$ cat src/rtl/mux_demux_pkg.sv
// Shared types and helpers for the mux_demux_n slot switch.
// The slot state enum and the select-width helper live here.
package mux_demux_pkg;

    typedef enum logic {
        EMPTY = 1'b0,
        FULL  = 1'b1
    } slot_state_t;

    // Width of a channel index; never narrower than one bit.
    function automatic int sel_w(input int n);
        return (n > 1) ? $clog2(n) : 1;
    endfunction

endpackage

$ cat src/rtl/rr_arbiter_n.sv
// Round-robin source grant for mux_demux_n: searches upward from the last
// granted channel + 1 and advances its pointer only when a beat is accepted.
module rr_arbiter_n
    import mux_demux_pkg::*;
#(
    parameter  int N_CH  = 4,
    localparam int SEL_W = sel_w(N_CH)
) (
    input  logic             clk,
    input  logic             rst,
    input  logic [N_CH-1:0]  req,
    input  logic             accept,
    output logic [SEL_W-1:0] grant_idx,
    output logic             grant_any
);

    logic [SEL_W-1:0] ptr_reg;

    always_ff @(posedge clk or posedge rst) begin
        if (rst) begin
            ptr_reg <= SEL_W'(N_CH - 1);
        end else if (accept) begin
            ptr_reg <= grant_idx;
        end
    end

    always_comb begin
        int               idx;
        logic [SEL_W-1:0] idx_sel;
        grant_idx = '0;
        grant_any = 1'b0;
        idx       = 0;
        idx_sel   = '0;
        for (int i = 1; i <= N_CH; i++) begin
            idx = int'(ptr_reg) + i;
            if (idx >= N_CH) begin
                idx = idx - N_CH;
            end
            idx_sel = SEL_W'(idx);
            if (!grant_any && req[idx_sel]) begin
                grant_any = 1'b1;
                grant_idx = idx_sel;
            end
        end
    end

endmodule

$ cat src/rtl/mux_demux_n.sv
// N-channel mux/demux through a single-beat slot register (EMPTY/FULL).
// Define MUX_DEMUX_ROUND_ROBIN_EN to pick the source by round-robin instead of src_sel.
module mux_demux_n
    import mux_demux_pkg::*;
#(
    parameter  int N_CH  = 4,
    parameter  int WIDTH = 2,
    localparam int SEL_W = sel_w(N_CH)
) (
    input  logic                       clk,
    input  logic                       rst,
    input  logic [N_CH-1:0][WIDTH-1:0] in_data,
    input  logic [N_CH-1:0]            in_valid,
    output logic [N_CH-1:0]            in_ready,
    input  logic [SEL_W-1:0]           src_sel,
    input  logic [SEL_W-1:0]           dst_sel,
    output logic [N_CH-1:0][WIDTH-1:0] out_data,
    output logic [N_CH-1:0]            out_valid,
    input  logic [N_CH-1:0]            out_ready
);

    localparam logic [SEL_W:0] N_CH_W = (SEL_W + 1)'(N_CH);

    slot_state_t      state_reg, state_next;
    logic [WIDTH-1:0] data_reg;
    logic [SEL_W-1:0] dst_q_reg;

    logic [SEL_W-1:0] src_idx;
    logic             src_ok;
    logic             slot_free;
    logic             accept;

    logic dst_ok;
    assign dst_ok = ({1'b0, dst_sel} < N_CH_W);

`ifdef MUX_DEMUX_ROUND_ROBIN_EN
    logic grant_any;

    rr_arbiter_n #(
        .N_CH (N_CH)
    ) u_rr_arbiter (
        .clk       (clk),
        .rst       (rst),
        .req       (in_valid),
        .accept    (accept),
        .grant_idx (src_idx),
        .grant_any (grant_any)
    );

    assign src_ok = grant_any && dst_ok;
`else
    assign src_idx = src_sel;
    assign src_ok  = ({1'b0, src_sel} < N_CH_W) && dst_ok;
`endif

    // A new beat fits when the slot is empty or is draining this cycle.
    assign slot_free = (state_reg == EMPTY) || out_ready[dst_q_reg];
    assign accept    = src_ok && slot_free && in_valid[src_idx];

    always_ff @(posedge clk or posedge rst) begin
        if (rst) begin
            state_reg <= EMPTY;
            data_reg  <= '0;
            dst_q_reg <= '0;
        end else begin
            state_reg <= state_next;
            if (accept) begin
                data_reg  <= in_data[src_idx];
                dst_q_reg <= dst_sel;
            end
        end
    end

    always_comb begin
        state_next = state_reg;
        case (state_reg)
            EMPTY: begin
                if (accept) begin
                    state_next = FULL;
                end
            end
            FULL: begin
                if (accept) begin
                    state_next = FULL;
                end else if (out_ready[dst_q_reg]) begin
                    state_next = EMPTY;
                end
            end
            default: state_next = EMPTY;
        endcase
    end

    generate
        for (genvar gi = 0; gi < N_CH; gi++) begin : g_chan
            assign in_ready[gi]  = src_ok && slot_free && (src_idx == SEL_W'(gi));
            assign out_valid[gi] = (state_reg == FULL) && (dst_q_reg == SEL_W'(gi));
            assign out_data[gi]  = out_valid[gi] ? data_reg : '0;
        end
    endgenerate

endmodule

$ cat config.mk
export PLATFORM = asap7
export DESIGN_NAME = mux_demux_n
export DESIGN_NICKNAME = d
export VERILOG_FILES = /design/src/rtl/mux_demux_pkg.sv /design/src/rtl/rr_arbiter_n.sv /design/src/rtl/mux_demux_n.sv
export SDC_FILE = /design/constraint.sdc
export NUM_CORES = 1
export LEC_CHECK = 0
export ABC_AREA = 1
export BUFFER_PORTS_ARGS = -buffer_cell BUFx2_ASAP7_75t_R
export CORE_MARGIN = 1
export CORE_UTILIZATION = 50
export CORNER = WC
export CTS_CLUSTER_SIZE = 30
export DETAILED_ROUTE_END_ITERATION = 12
export PLACE_DENSITY = 0.95
export REMOVE_ABC_BUFFERS = 1
export SKIP_CTS_REPAIR_TIMING = 1
export SLEW_MARGIN = 25
export SYNTH_ARGS = -nofsm -noshare
export SYNTH_HDL_FRONTEND = slang
export SYNTH_SLANG_ARGS = --single-unit
$ cat constraint.sdc
# times in ps, capacitances in fF
create_clock -name clk -period 1287 [get_ports clk]
set_input_delay 386.1 -clock clk [delete_from_list [all_inputs] [get_ports clk]]
set_output_delay 386.1 -clock clk [all_outputs]
set_load 3 [all_outputs]
==> impl_metrics.toml <==
[clocking]
path_clk_slew_ps = 17
cts_max_path_buffers = 2
cts_buffers = 3
cts.sink_count = 5
root_buffer = "BUFx2"
clk_latency_ps = 52
cts_tree = "built"
htreeDepth = 1

[yosys]
avgSynthCellArea_sq_um = 0.125
synth_top_area_share_pct = 19.9
synth_top_flop_cell = "DFFASRHQNx1"
netlist_top_cells_count = "AND3x1 (13), OAI21x1 (8), INVx1 (7)"
synthTopCellsByArea = "DFFASRHQNx1 (20%), AND3x1 (12%), OAI21x1 (9.8%), NOR2x2 (7.7%), NAND2x2 (6.1%)"
postSynthCellCount = 76
synthArstFlopShare_pct = 100
synth_area_sq_um = 9.51
ys_seq_elements = 5
synth.largest_area_cell = "DFFASRHQNx1"
post-synth-top-count-cell = "AND3x1"
synthDistinctLibCells = 21
ys_seq_area_share_pct = 19.9
yosysWarnings = 1

[route]
vias = 749
drc = 0
ant_nets = 0
vias_per_cell = 5.10
wl_per_cell_um = 1.35
routed_wl_um = 199
drt_iter0_markers = 18
dr.pass1.iters = 2

[global_route]
gr-usage-all-layers_pct = 6.40
grt_pass1_vias = 798
grt_pass1_wl_um = 342
gr-total-overflow = 0
grt_max_degree = 11

[sta]
finalSetupTns_ps = 0
period_minus_slack_ps = 993
slew_violations = 0
hold_viol = 0
final.period_utilization_pct = 77.1
setup_viol = 0
tightest_slew_ps = 153
rsz0062_at_grt = "no"
clock_skew_ps = 3.30
max_slew_margin_pct = 52.0
max_freq_mhz = 1010

[power_and_ir_drop]
swShare_pct = 51.7
internal_power_uw = 19.6
power_density_mw_per_mm2 = 3190
power.net_switching_uw = 21.1
power_frac_seq_pct = 22.9
power.leakage_uw = 0.147
clockPowerShare_pct = 9.4
vdd_drop_max_uv = 1240
combinationalPowerShare_pct = 67.7

[floorplanning]
core_area_sq_um = 17.5
io_pins = 38
design.die.area_sq_um = 40.4
die_w_um = 6.36
rows = 15
start_util_pct = 54.3
die_h_um = 6.36

[layout]
finalInstanceArea_sq_um = 12.8
finalNetCount = 140
n_antenna_cell = 0
drive_above_1_share_pct = 53.0
syn_to_final_growth_pct = 34.7
final_util_pct = 73.2

[worst_setup_path]
start_kind = "primary input"
crit_fanout = 5
cpLargestDelayFamily = "simple AND/OR/NAND/NOR gates"
crit_arrival_ps = 607
path_buf_inv = 3
crit_type = "primary input to output pin"
critPathCaptureType = "output pin"
cpMostUsedCell = "BUFx2"
cp_cell_sequence = "BUFx2, NAND3x1, NAND2x2, NOR2x2, INVx5, AND3x4, BUFx2"
cp.required_ps = 901
slowest_stage = "AND3x4"
max_stage_delay_ps = 38

[outcome]
status = "complete, no violations"

[placed_design]
hpwl_um = 189
place_area_sq_um = 12.5
portBuffers = 37
routabilityCongestion = 0.507

[worst_hold_path]
hp-class = "register to register"

[flow_run]
max_cap_viol_count = 0
## placed cells by master, fill, tap and decap left out, types with 2 or more instances in the layout
cell and instances:
AND2x2 4, AND2x4 2, AND3x1 13, AND3x4 2
AO21x1 4, AOI21x1 3, BUFx2 41, DFFASRHQNx1 5
INVx1 7, INVx5 3, NAND2x1 5, NAND2x2 4
NOR2x1 3, NOR2x2 5, OAI21x1 8, TIEHIx1 5
## power groups by stage
stage,clock network (uW),registers [uW],logic (uW)
2_1_floorplan,0,9.20,21.7
3_3_place_gp,0,9.37,27.3
6_report,3.84,9.37,27.6
4_1_cts,3.84,9.40,27.9
5_1_grt,3.99,9.51,28.9
3_5_place_dp,0,9.46,27.8
## kinds of logic after synthesis
group | after synthesis | synth area share, %
compound gates | 16 | 18.7
buf+inv | 15 | 15.0
flops | 5 | 19.9
other cells | 1 | 0.460
simple gates | 39 | 45.9
## cell type report
cell class	instances	area, sq um
inverter	11	0.685
sequential	5	1.90
fill	113	4.69
multi-input combinational	55	6.14
tap	30	0.875
clock buffer	4	0.292
timing repair buffer	37	2.70
tie	5	0.219
## metrics by stage
step / cells / worst slack [ps] / hold slack [ps] / total power [uW]
6_report: 147 / 294 / 110 / 40.8
5_1_grt: 147 / 290 / 117 / 42.4
4_1_cts: 147 / 294 / 111 / 41.1
3_5_place_dp: 143 / 295 / 111 / 37.3
3_3_place_gp: 143 / 299 / 112 / 36.7
2_1_floorplan: 76 / 364 / 102 / 30.9
## worst reg2reg max path, stage by stage (launching register included)
cell         delay, ps
DFFASRHQNx1        148
INVx5               32
NOR2x2              27
NAND2x2             29
NAND2x2             21
NOR2x2              37
OAI21x1             25
OAI21x1             16
## routing by layer
metal,wire length [um],track usage [%]
M2,64,11.1
M3,102,13.7
M4,25,3.88
M5,7,2.40
M6,0,0
M7,0,0
## path summary, 6_finish.rpt
kind | slack, ps | from | endpoint | depth (start not counted)
worst max-delay path | 294 | out_ready[0] | in_ready[2] | 7
worst min-delay path | 110 | data_reg[1] | data_reg[1] | 3
worst max register to register | 917 | dst_q_reg[0] | data_reg[0] | 7
worst min register to register | 110 | data_reg[1] | data_reg[1] | 3
max in group asynchronous | 920 | rst | data_reg[0] | 2
min in group asynchronous | 346 | rst | dst_q_reg[0] | 2
Power figures use the tool's default switching activity.
